## src/rtl/ps2_pkg.sv

```systemverilog
// ps2_pkg: shared types and constants for the PS/2 receive path.
//   ps2_state_t  - frame FSM states
//   PS2_PFX_EXT  - extended-key prefix byte (E0)
//   PS2_PFX_BRK  - break (key release) prefix byte (F0)
//   ps2_entry_t  - FIFO entry: scan code plus prefix flags
package ps2_pkg;

  typedef enum logic [1:0] {
    IDLE,
    DATA,
    PARITY,
    STOP
  } ps2_state_t;

  localparam logic [7:0] PS2_PFX_EXT = 8'hE0;
  localparam logic [7:0] PS2_PFX_BRK = 8'hF0;

  typedef struct packed {
    logic       ext;
    logic       brk;
    logic [7:0] data;
  } ps2_entry_t;

endpackage

```

## src/rtl/ps2_sync_filt.sv

```systemverilog
// ps2_sync_filt: synchroniser, level filter and falling-edge detector for one
// raw PS/2 pin.
// Ports:
//   clk50  - system clock
//   reset  - asynchronous active-low reset (level resets to 1)
//   pin    - raw asynchronous input
//   level  - filtered level; changes only after FILT_LEN consecutive
//            identical synchronised samples
//   fall   - one-cycle pulse when level goes 1->0
// Pin-to-fall latency is SYNC_STAGES+FILT_LEN cycles.
module ps2_sync_filt #(
  parameter int unsigned SYNC_STAGES = 2,
  parameter int unsigned FILT_LEN    = 4
) (
  input  logic clk50,
  input  logic reset,
  input  logic pin,
  output logic level,
  output logic fall
);

  localparam int unsigned CW = $clog2(FILT_LEN + 1);

  logic [SYNC_STAGES-1:0] sync;
  logic [CW-1:0]          cnt;
  logic                   sample;

  assign sample = sync[SYNC_STAGES-1];

  always_ff @(posedge clk50 or negedge reset) begin
    if (!reset) begin
      sync  <= '1;
      cnt   <= '0;
      level <= 1'b1;
      fall  <= 1'b0;
    end else begin
      sync <= {sync[SYNC_STAGES-2:0], pin};
      fall <= 1'b0;
      // cnt counts consecutive samples that disagree with the current level;
      // any agreeing sample restarts the run.
      if (sample != level) begin
        if (cnt == CW'(FILT_LEN - 1)) begin
          level <= sample;
          cnt   <= '0;
          fall  <= level & ~sample;
        end else begin
          cnt <= cnt + 1'b1;
        end
      end else begin
        cnt <= '0;
      end
    end
  end

endmodule

```

## src/rtl/ps2_rx_fifo.sv

```systemverilog
// ps2_rx_fifo: PS/2 device-to-host receiver with scan-code FIFO.
// Ports:
//   clk50, reset          - system clock, asynchronous active-low reset
//   ps2_clk, ps2_dat      - raw PS/2 pins
//   code_data/ext/brk     - head-of-FIFO entry (first-word-fall-through)
//   code_valid/code_ready - consumer handshake; pop on valid && ready
//   err_parity/frame/timeout - one-cycle, mutually exclusive error pulses
//   overflow              - sticky: good frame dropped on full FIFO
// Build option: define PS2_PREFIX_DECODE_EN to fold E0/F0 prefix bytes into
// the ext/brk flags of the following scan code; otherwise every good byte is
// queued raw and code_ext/code_brk stay 0.
module ps2_rx_fifo
  import ps2_pkg::*;
#(
  parameter int unsigned CLK_HZ      = 50000000,
  parameter int unsigned TIMEOUT_US  = 100,
  parameter int unsigned FIFO_DEPTH  = 8,
  parameter int unsigned SYNC_STAGES = 2,
  parameter int unsigned FILT_LEN    = 4
) (
  input  logic       clk50,
  input  logic       reset,
  input  logic       ps2_clk,
  input  logic       ps2_dat,
  output logic [7:0] code_data,
  output logic       code_ext,
  output logic       code_brk,
  output logic       code_valid,
  input  logic       code_ready,
  output logic       err_parity,
  output logic       err_frame,
  output logic       err_timeout,
  output logic       overflow
);

  localparam int unsigned TO_CYC = CLK_HZ / 1000000 * TIMEOUT_US;
  localparam int unsigned TW     = $clog2(TO_CYC);
  localparam int unsigned AW     = $clog2(FIFO_DEPTH);

  // ---------------------------------------------------------------- inputs
  logic clk_lvl, clk_fall, dat_lvl, dat_fall_unused;

  ps2_sync_filt #(.SYNC_STAGES(SYNC_STAGES), .FILT_LEN(FILT_LEN)) u_clk (
    .clk50(clk50), .reset(reset), .pin(ps2_clk),
    .level(clk_lvl), .fall(clk_fall)
  );

  ps2_sync_filt #(.SYNC_STAGES(SYNC_STAGES), .FILT_LEN(FILT_LEN)) u_dat (
    .clk50(clk50), .reset(reset), .pin(ps2_dat),
    .level(dat_lvl), .fall(dat_fall_unused)
  );

  // ------------------------------------------------------------------- FSM
  ps2_state_t  state;
  logic [7:0]  shreg;
  logic [2:0]  bit_cnt;
  logic        par_bit;
  logic [TW-1:0] to_cnt;
  logic        push_req;
  ps2_entry_t  push_entry;
`ifdef PS2_PREFIX_DECODE_EN
  logic        ext_pend, brk_pend;
`endif

  always_ff @(posedge clk50 or negedge reset) begin
    if (!reset) begin
      state       <= IDLE;
      shreg       <= '0;
      bit_cnt     <= '0;
      par_bit     <= 1'b0;
      to_cnt      <= '0;
      err_parity  <= 1'b0;
      err_frame   <= 1'b0;
      err_timeout <= 1'b0;
      push_req    <= 1'b0;
      push_entry  <= '0;
`ifdef PS2_PREFIX_DECODE_EN
      ext_pend    <= 1'b0;
      brk_pend    <= 1'b0;
`endif
    end else begin
      err_parity  <= 1'b0;
      err_frame   <= 1'b0;
      err_timeout <= 1'b0;
      push_req    <= 1'b0;
`ifdef PS2_PREFIX_DECODE_EN
      // Flags are dropped the cycle after any error pulse; a good STOP can
      // never land in that cycle, so this cannot race a prefix update below.
      if (err_parity || err_frame || err_timeout) begin
        ext_pend <= 1'b0;
        brk_pend <= 1'b0;
      end
`endif
      if (clk_fall) begin
        // A falling edge always restarts the timeout, even in its last cycle.
        to_cnt <= '0;
        case (state)
          IDLE: begin
            if (!dat_lvl) begin
              state   <= DATA;
              bit_cnt <= '0;
            end else begin
              err_frame <= 1'b1;
            end
          end
          DATA: begin
            shreg   <= {dat_lvl, shreg[7:1]};
            bit_cnt <= bit_cnt + 3'd1;
            if (bit_cnt == 3'd7) state <= PARITY;
          end
          PARITY: begin
            par_bit <= dat_lvl;
            state   <= STOP;
          end
          STOP: begin
            state <= IDLE;
            if (!dat_lvl) begin
              err_frame <= 1'b1;
            end else if (!((^shreg) ^ par_bit)) begin
              err_parity <= 1'b1;
            end else begin
`ifdef PS2_PREFIX_DECODE_EN
              if (shreg == PS2_PFX_EXT) begin
                ext_pend <= 1'b1;
              end else if (shreg == PS2_PFX_BRK) begin
                brk_pend <= 1'b1;
              end else begin
                push_req   <= 1'b1;
                push_entry <= '{ext: ext_pend, brk: brk_pend, data: shreg};
                ext_pend   <= 1'b0;
                brk_pend   <= 1'b0;
              end
`else
              push_req   <= 1'b1;
              push_entry <= '{ext: 1'b0, brk: 1'b0, data: shreg};
`endif
            end
          end
          default: state <= IDLE;
        endcase
      end else if (state != IDLE) begin
        if (to_cnt == TW'(TO_CYC - 1)) begin
          state       <= IDLE;
          err_timeout <= 1'b1;
          shreg       <= '0;
          to_cnt      <= '0;
        end else begin
          to_cnt <= to_cnt + 1'b1;
        end
      end
    end
  end

  // ------------------------------------------------------------------ FIFO
  ps2_entry_t    mem [FIFO_DEPTH];
  ps2_entry_t    head;
  logic [AW:0]   wr_ptr, rd_ptr;
  logic          full, empty, pop, wr_en;

  assign empty = (wr_ptr == rd_ptr);
  assign full  = (wr_ptr[AW] != rd_ptr[AW]) &&
                 (wr_ptr[AW-1:0] == rd_ptr[AW-1:0]);
  assign pop   = code_valid && code_ready;
  // A pop in the same cycle frees the slot, so a full FIFO still accepts.
  assign wr_en = push_req && (!full || pop);

  always_ff @(posedge clk50 or negedge reset) begin
    if (!reset) begin
      wr_ptr   <= '0;
      rd_ptr   <= '0;
      overflow <= 1'b0;
    end else begin
      if (wr_en) wr_ptr <= wr_ptr + 1'b1;
      if (pop)   rd_ptr <= rd_ptr + 1'b1;
      if (push_req && full && !pop) overflow <= 1'b1;
    end
  end

  always_ff @(posedge clk50) begin
    if (wr_en) mem[wr_ptr[AW-1:0]] <= push_entry;
  end

  assign head       = mem[rd_ptr[AW-1:0]];
  assign code_valid = !empty;
  assign code_data  = code_valid ? head.data : '0;
  assign code_ext   = code_valid & head.ext;
  assign code_brk   = code_valid & head.brk;

endmodule

```

## config.mk

```make
export PLATFORM = ihp-sg13g2
export DESIGN_NAME = ps2_rx_fifo
export DESIGN_NICKNAME = d
export VERILOG_FILES = /design/src/rtl/ps2_pkg.sv /design/src/rtl/ps2_sync_filt.sv /design/src/rtl/ps2_rx_fifo.sv
export SDC_FILE = /design/constraint.sdc
export NUM_CORES = 1
export LEC_CHECK = 0
export BUFFER_PORTS_ARGS = -buffer_cell sg13g2_buf_1
export CAP_MARGIN = 30
export CORE_UTILIZATION = 60
export CTS_BUF_LIST = sg13g2_buf_16
export DETAILED_ROUTE_END_ITERATION = 6
export HOLD_SLACK_MARGIN = 0.05
export PLACE_DENSITY_LB_ADDON = 0.08
export SKIP_LAST_GASP = 1
export SLEW_MARGIN = 25
export SYNTH_ARGS = -nofsm -noshare
export SYNTH_HDL_FRONTEND = slang
export SYNTH_SLANG_ARGS = --single-unit
```

## constraint.sdc

```tcl
create_clock -name clk50 -period 1.8 [get_ports clk50]
set_clock_uncertainty 0.05 [all_clocks]
set_input_delay 0.54 -clock clk50 [delete_from_list [all_inputs] [get_ports clk50]]
set_output_delay 0.54 -clock clk50 [all_outputs]
set_load 0.005 [all_outputs]
```

==> run metrics, run 1 <==
number of H-tree levels=5; largest buffer count on any clock path=3; Final Max Tran Viols=0; Clock transition at path regs=0.02 ns; Detailed Routing Iterations Pass 1=4; Worst-Margin Slew=0.668 ns; Synth warnings=1; area enclosed by the die boundary=28300 um2; Final Setup Violations=0; # IOs=20; Post-DP HPWL=10700 um; cell area after placement=11100 um2; fraction of final layout cells with drive strength greater than 1=about 14%; Worst Path Class, Setup=flop to primary output; element type at the critical path start=flop; post-placement worst setup slack=between 0.009 and 0.01 ns; wire length of the first global-routing pass=26200 um; placeable core area=roughly 17000 um2; relative area change from synthesis to final layout=27.0%; post-layout instance area=13500 um2; final critical-path share of the clock period=97.6%; outcome=complete, but fails checks; synthesized flop and latch total=125; length in cells of the worst reg-to-reg path=6; TritonCTS clock tree=built; Inserted Clock Buffers=slightly below 50; storage element area=6130 um2; setup slack of the worst register-to-register path=0.14 ns; insertion delay of the later-clocked pin in the worst-skew pair=0.28 ns; Netlist cell types=35; Post-CTS Hold Fix Bufs=0; pins over their fanout limit=1; area used by multi-input combinational logic=approximately 4000 um2; sequential element share of the synthesized area=approximately 58%; most common library cell in the layout ignoring fill and taps=dfrbpq_1; Die X=168 um; sink count of the clock tree=between 100 and 150; number of antenna repair diodes=0; power density relative to cell area=776 nW/um2; Mapped Area=10600 um2; average cell area after synthesis=between 20 and 25 um2; largest vdd supply drop=0.00680 V; post-route setup TNS=0 ns; Filler Cell Count=approximately 570; number of cells traversed by the worst hold path=0; well tap count=0; post-detailed-route via-to-cell ratio=6.08; antenna-violating nets left=0; clock tree root driver cell=buf_16; leakage power total=354 nW; row count=34; worst min path class=flop to flop; Chip Height=168 um; wire length per cell=26.4 um; final hold vios=0; GRT Residual Overflow=0; 1st-iter DRT viols=226; sum of routed wire length over all layers=16000 um; setup slack of the critical path after layout=0.0437 ns; Pwr Total=0.0105 W; leading cell types in the layout, fill and taps excluded=dfrbpq_1 (121), mux2_1 (76), tiehi (64); unrepaired setup endpoints after global routing=true; Tmin final=1.76 ns; placer's final routability congestion estimate=between 0.4 and 0.5; largest net degree at the start of global routing=17; antenna violations before repair=0; maximum clock frequency=0.569 GHz; number of max-cap violations=0; Post-Syn Instances=about 470; normalized max-slew margin=73.3%; vias in the first global route=3997; DR DRC count=0; GRT Total Usage=between 8 and 9%; violated checks=fanout limit; largest fanout on the critical path=6; endpoint required time on the critical path=1.21 ns; initial core utilization=62.5%; arrival time worst endpoint=1.17 ns; number of vias in the routed layout=3691; Crit. End Element=primary output; Port Buf Inserts=17; final layout net count=611
-- timing repair --
item	CTS	global route
pin swaps	1	3
setup buffers	1	1
setup endpoints to repair	8	8
resized for setup	8	22
-- worst max-delay path, cell delays in order (launching register included) --
cell and delay (ns):
dfrbpq_2 0.23, buf_8 0.12, mux4_1 0.24, nor2b_2 0.10, a21oi_1 0.08, nor2_1 0.05, buf_2 0.08
-- layout make-up --
class / instances / area share [%]
Inverter: 12 / 0.497
Tie cell: 66 / 3.54
Multi-Input combinational cell: 296 / 29.9
Clock buffer: 49 / 16.4
Timing Repair Buffer: 56 / 4.09
Sequential cell: 125 / 45.4
Clock inverter: 3 / 0.121
-- cell families after synthesis --
family                    count (synthesis)  share of synthesized area [%]
buffers and inverters                    49                           4.72
and+or+nand+nor                         133                           10.7
other                                     2                          0.136
DFF                                     125                           57.5
muxes                                    92                           18.7
AOI/OAI and AO/OA                        36                           3.48
xor gates and xnor gates                 35                           4.77
-- registers in the layout, summed over array words and instances, names as in the netlist, 2 cells and up --
register and count:
bit_cnt 3, u_clk.cnt 3, state 2, push_entry 8, rd_ptr 4, u_clk.sync 2, u_dat.sync 2, wr_ptr 4
shreg 8, u_dat.cnt 3, mem 64, to_cnt 13
-- through the flow --
stage	hold WS, ns	instances	util [%]
after floorplan	0.134	536	-
after global placement	0.136	553	65.2
after detailed placement	0.137	553	65.2
after CTS	0.142	606	78.7
after global routing	0.146	607	79.4
final	0.141	607	79.4
-- final timing paths --
path	startpoint	endpoint
setup / recovery	rd_ptr[0]$_DFFE_PN0P_	code_data[3]
hold / removal	u_clk.sync[0]$_DFF_PN1_	u_clk.sync[1]$_DFF_PN1_
setup reg to reg	rd_ptr[0]$_DFFE_PN0P_	mem[2][2]$_DFFE_PP_
hold reg to reg	u_clk.sync[0]$_DFF_PN1_	u_clk.sync[1]$_DFF_PN1_
max in group asynchronous	reset	shreg[2]$_DFFE_PN0P_
min in group asynchronous	reset	u_dat.cnt[2]$_DFF_PN0_
-- per-layer routing --
| layer | global-route usage (%) | vias to the layer above | wire [um] | part of all wire, % |
|---|---|---|---|---|
| Metal3 | 11.6 | 81 | 6420 | 40 |
| Metal1 | - | 1935 | - | - |
| Metal4 | 0 | 0 | 365 | 2.3 |
| Metal2 | 21.7 | 1675 | 9220 | 58 |
| Metal5 | 0 | - | 0 | 0 |
-- Yosys cell counts (all sizes together) --
| master | number | area (um2) |
|---|---|---|
| nor4 | 3 | 32.7 |
| inv | 12 | 67.1 |
| and4 | 1 | 14.5 |
| nor2b | 10 | 90.7 |
| tiehi | 1 | 7.26 |
| tielo | 1 | 7.26 |
| and3 | 1 | 12.7 |
| mux2 | 76 | 1380 |
| or2 | 5 | 45.4 |
| or4 | 1 | 14.5 |
| nand3 | 12 | 109 |
| nand3b | 1 | 12.7 |
| xor2 | 12 | 174 |
| nor3 | 8 | 79.8 |
| nand2b | 5 | 45.4 |
| and2 | 15 | 136 |
| nand2 | 27 | 200 |
| buf | 37 | 435 |
| nand4 | 6 | 65.3 |
| mux4 | 16 | 610 |
| xnor2 | 23 | 334 |
| o21ai | 11 | 99.8 |
| dfrbpq | 125 | 6120 |
| nor2 | 38 | 276 |
| a21oi | 15 | 147 |
| a21o | 8 | 102 |
| a22oi | 2 | 21.7 |
-- power by group --
| group | switching [W] | internal (W) |
|---|---|---|
| clock | 0.00126 | 0.00394 |
| combinational | 0.000452 | 0.000673 |
| sequential | 0.000132 | 0.00403 |
| total | 0.00185 | 0.00864 |
Power figures use the tool's default switching activity.
==> run 2: changes to the inputs <==
Settings changed: SETUP_SLACK_MARGIN set to 0.3.
==> run 2 against run 1 <==
The run still ends with fanout limit unresolved. Critical path depth increased by 1. Non-clock buffer count increased by 19. Sequential share of layout area decreased by 0.88 points. Via count increased by 2.7%. Die area unchanged. Worst hold slack improved by 0.0017 ns. Utilization increased by 1.5 points. Wire length increased by 5.3%. Sequential cell count unchanged. Combinational power increased by 9.7%. Register-to-register slack improved by 0.24 ns. Critical path type unchanged. Critical endpoint is now code_data[7]. Largest cell class unchanged. Highest routed layer unchanged.
==> run metrics, run 2 (synthesized netlist as in run 1, its figures left out) <==
outcome=complete, but fails checks (unchanged); violated checks=fanout limit (unchanged); largest fanout on the critical path=3 (was 6); endpoint required time on the critical path=1.21 ns (about the same); fraction of final layout cells with drive strength greater than 1=17.3% (was 13.5%); switching power share of the total=17.7% (was 17.6%); Worst-Margin Slew=0.262 ns (was 0.668 ns); # IOs=20 (unchanged); delay of the slowest cell on the worst path=0.25 ns (was 0.24 ns); GRT Total Usage=8.16% (was 8.03%); element type at the critical path start=flop (unchanged); normalized max-slew margin=89.5% (was 73.3%); net switching power=0.00187 W (was 0.00185 W); dpl cells=553 (unchanged); post-placement worst setup slack=0.0526 ns (was 0.00925 ns); sequential share of power=39.2% (was 39.7%); sink count of the clock tree=125 (unchanged); relative contribution of the clock network to total power=49.1% (was 49.6%); final layout net count=630 (was 611); maximum clock frequency=0.570 GHz (was 0.569 GHz); wl on Metal2=9720 um (was 9220 um); vias in the first global route=3939 (was 3997); cell chain of the critical path=buf_8 -> buf_8 -> mux4_1 -> nor2b_2 -> a21oi_2 -> nor2_2 -> buf_2 (was buf_8 -> mux4_1 -> nor2b_2 -> a21oi_1 -> nor2_1 -> buf_2); relative area change from synthesis to final layout=29.5% (was 27.0%); Metal3 routed WL=6710 um (was 6420 um); Final Max Tran Viols=0 (unchanged); wire length of the first global-routing pass=26500 um (was 26200 um); leading cell types in the layout, fill and taps excluded=dfrbpq_1 (122), mux2_1 (75), tiehi (64) (was dfrbpq_1 (121), mux2_1 (76), tiehi (64)); Clock transition at path regs=0.02 ns (about the same); arrival time worst endpoint=1.16 ns (was 1.17 ns); GRT Residual Overflow=0 (unchanged); Worst Path Class, Setup=flop to primary output (unchanged); flip-flop count of the largest register after layout=64 (unchanged); sum of routed wire length over all layers=16900 um (was 16000 um); Post-DP HPWL=10600 um (was 10700 um); Layout Utilization=80.9% (was 79.4%); unrepaired setup endpoints after global routing=true (unchanged); most common library cell in the layout ignoring fill and taps=dfrbpq_1 (unchanged); antenna violations before repair=0 (unchanged); initial core utilization=62.5% (unchanged); placer's final routability congestion estimate=0.469 (was 0.468); post-layout instance area=13800 um2 (was 13500 um2); largest net degree at the start of global routing=17 (unchanged); Die X=168 um (unchanged); wire length per cell=26.9 um (was 26.4 um); area enclosed by the die boundary=28300 um2 (unchanged); cell area after placement=11100 um2 (about the same); 1st-iter DRT viols=273 (was 226); internal portion of total power=0.00873 W (was 0.00864 W); final hold vios=0 (unchanged); setup slack of the critical path after layout=0.0457 ns (was 0.0437 ns); Port Buf Inserts=17 (unchanged); number of cells traversed by the worst hold path=0 (unchanged); number of max-cap violations=0 (unchanged); largest vdd supply drop=0.00925 V (was 0.00680 V); largest buffer count on any clock path=3 (unchanged); DR DRC count=0 (unchanged); number of antenna repair diodes=0 (unchanged); leakage power total=347 nW (was 354 nW); cell type of the slowest stage on the worst timing path=mux4_1 (unchanged); count of non-filler cells in the finished layout=626 (was 607); Crit. End Element=primary output (unchanged); row count=34 (unchanged); insertion delay of the later-clocked pin in the worst-skew pair=0.28 ns (about the same); Detailed Routing Iterations Pass 1=5 (was 4); Final Setup Violations=0 (unchanged); detailed-routed wire length on Metal4=423 um (was 365 um); pins over their fanout limit=1 (unchanged); number of vias in the routed layout=3790 (was 3691); final critical-path share of the clock period=97.5% (was 97.6%); Comb pwr share=11.7% (was 10.7%); number of H-tree levels=5 (unchanged); Tmin final=1.75 ns (was 1.76 ns); post-detailed-route via-to-cell ratio=6.05 (was 6.08); well tap count=0 (unchanged); placeable core area=17000 um2 (unchanged); TritonCTS clock tree=built (unchanged); worst min path class=flop to flop (unchanged); Chip Height=168 um (unchanged); Inserted Clock Buffers=49 (unchanged); post-route setup TNS=0 ns (unchanged); length in cells of the worst reg-to-reg path=8 (was 6); power density relative to cell area=769 nW/um2 (was 776 nW/um2); antenna-violating nets left=0 (unchanged); clock tree root driver cell=buf_16 (unchanged); most numerous cell on the critical path=buf_8
==> run 2: power groups by stage <==
stage               logic [W]  registers, W  clock network, W
CTS                   0.00119       0.00415           0.00522
global placement     0.000982       0.00417                 0
floorplan            0.000908       0.00412                 0
detailed placement    0.00101       0.00417                 0
finish                0.00124       0.00416           0.00520
global route          0.00132       0.00418           0.00538
==> run 2: final timing paths <==
| path | to | from | slack [ns] |
|---|---|---|---|
| worst max-delay path | code_data[7] | rd_ptr[0]$_DFFE_PN0P_ | 0.05 |
| min in group asynchronous | to_cnt[7]$_DFFE_PN0P_ | reset | 0.52 |
| worst min-delay path | u_clk.sync[1]$_DFF_PN1_ | u_clk.sync[0]$_DFF_PN1_ | 0.14 |
| max in group asynchronous | u_clk.sync[0]$_DFF_PN1_ | reset | 0.77 |
| worst min register to register | u_clk.sync[1]$_DFF_PN1_ | u_clk.sync[0]$_DFF_PN1_ | 0.14 |
| worst max register to register | mem[7][2]$_DFFE_PP_ | rd_ptr[0]$_DFFE_PN0P_ | 0.38 |
==> run 2: what timing repair did <==
item                                    CTS  global route
endpoints found under the setup margin   16            73
hold buffers                              0             0
pin swaps                                 3             4
setup buffers                            10            11
gates resized for setup                  18            20
==> run 2: cell type report <==
class / instances / area, um2
Sequential cell: 125 / 6130
Multi-Input combinational cell: 296 / 4070
Fill cell: 524 / 3250
Clock buffer: 49 / 2220
Timing Repair Buffer: 75 / 795
Tie cell: 66 / 479
Inverter: 12 / 67.1
Clock inverter: 3 / 16.3
==> run 2: per-layer routing <==
metal | vias up | track usage [%] | part of all wire, %
Metal2 | 1737 | 22.1 | 58
Metal3 | 81 | 11.7 | 40
Metal4 | 0 | 0.0322 | 2.5
Metal1 | 1972 | - | -
Metal5 | - | 0 | 0
==> run 2: per-stage QoR <==
| step | total power [W] | hold WS (ns) |
|---|---|---|
| floorplan | 0.00503 | 0.134 |
| global placement | 0.00515 | 0.136 |
| detailed placement | 0.00518 | 0.140 |
| CTS | 0.0106 | 0.145 |
| global route | 0.0109 | 0.147 |
| finish | 0.0106 | 0.143 |
==> run 2: critical path, delay by kind of cell (launching register included) <==
| kind | cells | cell delay (ns) |
|---|---|---|
| flops | 1 | 0.20 |
| buf+inv | 3 | 0.24 |
| compound gates | 1 | 0.06 |
| mux | 1 | 0.25 |
| simple gates | 2 | 0.14 |
==> run 3: changes to the inputs <==
Settings changed: CORE_MARGIN set to 18, CORE_UTILIZATION 60 to 40.
==> run 3 against run 2 <==
The run still ends with fanout limit unresolved. Worst hold slack improved by 0.0015 ns. Sequential share of layout area up 0.27 points. Final cell count is 0.16% lower. Clock-buffer cell count is the same. Critical endpoint unchanged.
==> run metrics, run 3 (synthesized netlist as in run 1, its figures left out) <==
outcome=complete, but fails checks (unchanged); violated checks=fanout limit (unchanged); final hold vios=0 (unchanged); Detailed Routing Iterations Pass 1=4 (was 5); wl on Metal2=8600 um (was 9720 um); normalized max-slew margin=88.3% (was 89.5%); final layout net count=629 (was 630); largest fanout on the critical path=7 (was 3); initial core utilization=41.2% (was 62.5%); Filler Cell Count=1332 (was 524); placer's final routability congestion estimate=0.453 (was 0.469); Inserted Clock Buffers=49 (unchanged); maximum clock frequency=0.571 GHz (was 0.570 GHz); number of cells traversed by the worst hold path=0 (unchanged); endpoint required time on the critical path=1.21 ns (about the same); post-route setup TNS=0 ns (unchanged); leading cell types in the layout, fill and taps excluded=dfrbpq_1 (122), mux2_1 (76), tiehi (64) (was dfrbpq_1 (122), mux2_1 (75), tiehi (64)); largest buffer count on any clock path=3 (unchanged); sink count of the clock tree=125 (unchanged); clock tree root driver cell=buf_16 (unchanged); relative area change from synthesis to final layout=28.7% (was 29.5%); hold path start=u_clk.sync[0]$_DFF_PN1_ (unchanged); Final Setup Violations=0 (unchanged); post-placement worst setup slack=0.0647 ns (was 0.0526 ns); dpl cells=559 (was 553); Worst-Margin Slew=0.294 ns (was 0.262 ns); cell chain of the critical path=buf_4 -> mux4_1 -> a21oi_1 -> nor2_1 -> buf_1 (was buf_8 -> buf_8 -> mux4_1 -> nor2b_2 -> a21oi_2 -> nor2_2 -> buf_2); area used by multi-input combinational logic=4040 um2 (was 4070 um2); Critical R2R Capture=mem[7][0]$_DFFE_PP_ (was mem[7][2]$_DFFE_PP_); GRT Total Usage=5.68% (was 8.16%); number of H-tree levels=5 (unchanged); antenna-violating nets left=0 (unchanged); cell type of the slowest stage on the worst timing path=mux4_1 (unchanged); wire length of the first global-routing pass=25700 um (was 26500 um); Clock transition at path regs=0.02 ns (about the same); row count=42 (was 34); leakage power total=878 nW (was 347 nW); number of vias in the routed layout=3578 (was 3790); sum of routed wire length over all layers=15700 um (was 16900 um); cell type group with the largest total delay on the critical path=buffers and inverters (was multiplexers); setup slack of the worst register-to-register path=0.36 ns (was 0.38 ns); Chip Height=199 um (was 168 um); number of antenna repair diodes=0 (unchanged); Final Max Tran Viols=0 (unchanged); antenna violations before repair=0 (unchanged); pins over their fanout limit=1 (unchanged); GRT Residual Overflow=0 (unchanged); number of max-cap violations=0 (unchanged); worst min path class=flop to flop (unchanged); Metal3 routed WL=7040 um (was 6710 um); final critical-path share of the clock period=97.2% (was 97.5%); placeable core area=25800 um2 (was 17000 um2); buffers plus inverters on the worst setup path=2 (was 3); setup slack of the critical path after layout=0.0500 ns (was 0.0457 ns); fraction of final layout cells with drive strength greater than 1=14.4% (was 17.3%); storage element area=6130 um2 (unchanged); Worst Path Class, Setup=flop to primary output (unchanged); count of non-filler cells in the finished layout=625 (was 626); wire length per cell=25.1 um (was 26.9 um); Die X=199 um (was 168 um); Critical R2R Launch=rd_ptr[0]$_DFFE_PN0P_ (unchanged); Crit. End Element=primary output (unchanged); DR DRC count=0 (unchanged); most common library cell in the layout ignoring fill and taps=dfrbpq_1 (unchanged); Post-CTS Hold Fix Bufs=0 (unchanged); post-detailed-route via-to-cell ratio=5.72 (was 6.05); 1st-iter DRT viols=117 (was 273); Pwr Total=0.0104 W (was 0.0106 W); arrival time worst endpoint=1.16 ns (about the same); length in cells of the worst reg-to-reg path=10 (was 8); Port Buf Inserts=17 (unchanged); largest vdd supply drop=0.0207 V (was 0.00925 V); Tmin final=1.75 ns (about the same); largest net degree at the start of global routing=17 (unchanged); delay of the slowest cell on the worst path=0.25 ns (about the same); worst hold slack across all endpoints=0.144 ns (was 0.143 ns); TritonCTS clock tree=built (unchanged); Hold Path End=u_clk.sync[1]$_DFF_PN1_ (unchanged); vias in the first global route=3933 (was 3939); # IOs=20 (unchanged); unrepaired setup endpoints after global routing=true (unchanged); insertion delay of the later-clocked pin in the worst-skew pair=0.28 ns (about the same); power density relative to cell area=762 nW/um2 (was 769 nW/um2); area enclosed by the die boundary=39600 um2 (was 28300 um2); Post-DP HPWL=11200 um (was 10600 um); detailed-routed wire length on Metal4=77 um (was 423 um); well tap count=0 (unchanged); flip-flop count of the largest register after layout=64 (unchanged); element type at the critical path start=flop (unchanged)
==> run 3: layer usage <==
layer   share of wire, %  GRT usage [%]
Metal2                55           14.0
Metal5                 0              0
Metal4              0.49              0
Metal3                45           9.25
==> run 3: area by class of cell <==
cell class	instances	area share, %
inverters	12	0.490
multi-input cells	296	29.5
clock inverters	3	0.119
tie cells	66	3.50
repair buffers	74	5.46
flip-flops and latches	125	44.7
clock buffers	49	16.2
==> run 3: through the flow <==
step / util [%] / cell area [um2]
after floorplan: - / 11100
after global placement: 43.2 / 11200
after detailed placement: 43.2 / 11200
after CTS: 52.4 / 13500
after global routing: 53.0 / 13700
final: 53.0 / 13700
==> run 3: repair_timing <==
action | CTS | global route
pin swaps | 4 | 3
setup buffers | 8 | 6
setup endpoints to repair | 57 | 37
gates resized for setup | 13 | 20
==> run 3: worst max-delay path by stage <==
| stage | start | end | slack, ns | cells past startpoint |
|---|---|---|---|---|
| after global routing | rd_ptr[0]$_DFFE_PN0P_ | code_data[2] | -0.06 | 7 |
| after detailed placement | code_ready | mem[0][2]$_DFFE_PP_ | 0.06 | 6 |
| after CTS | rd_ptr[0]$_DFFE_PN0P_ | code_data[1] | 0.01 | 7 |
| after floorplan | rd_ptr[0]$_DFFE_PN0P_ | code_data[6] | 0.32 | 6 |
| final | rd_ptr[0]$_DFFE_PN0P_ | code_data[7] | 0.05 | 5 |
| after global placement | code_ready | mem[3][0]$_DFFE_PP_ | 0.08 | 5 |
==> run 3: power by group <==
| group | switching, W | internal, W | total, W |
|---|---|---|---|
| Combinational | 0.000445 | 0.000674 | 0.00112 |
| Sequential | 0.000115 | 0.00403 | 0.00415 |
| Clock | 0.00124 | 0.00394 | 0.00517 |
| Total | 0.00180 | 0.00864 | 0.0104 |
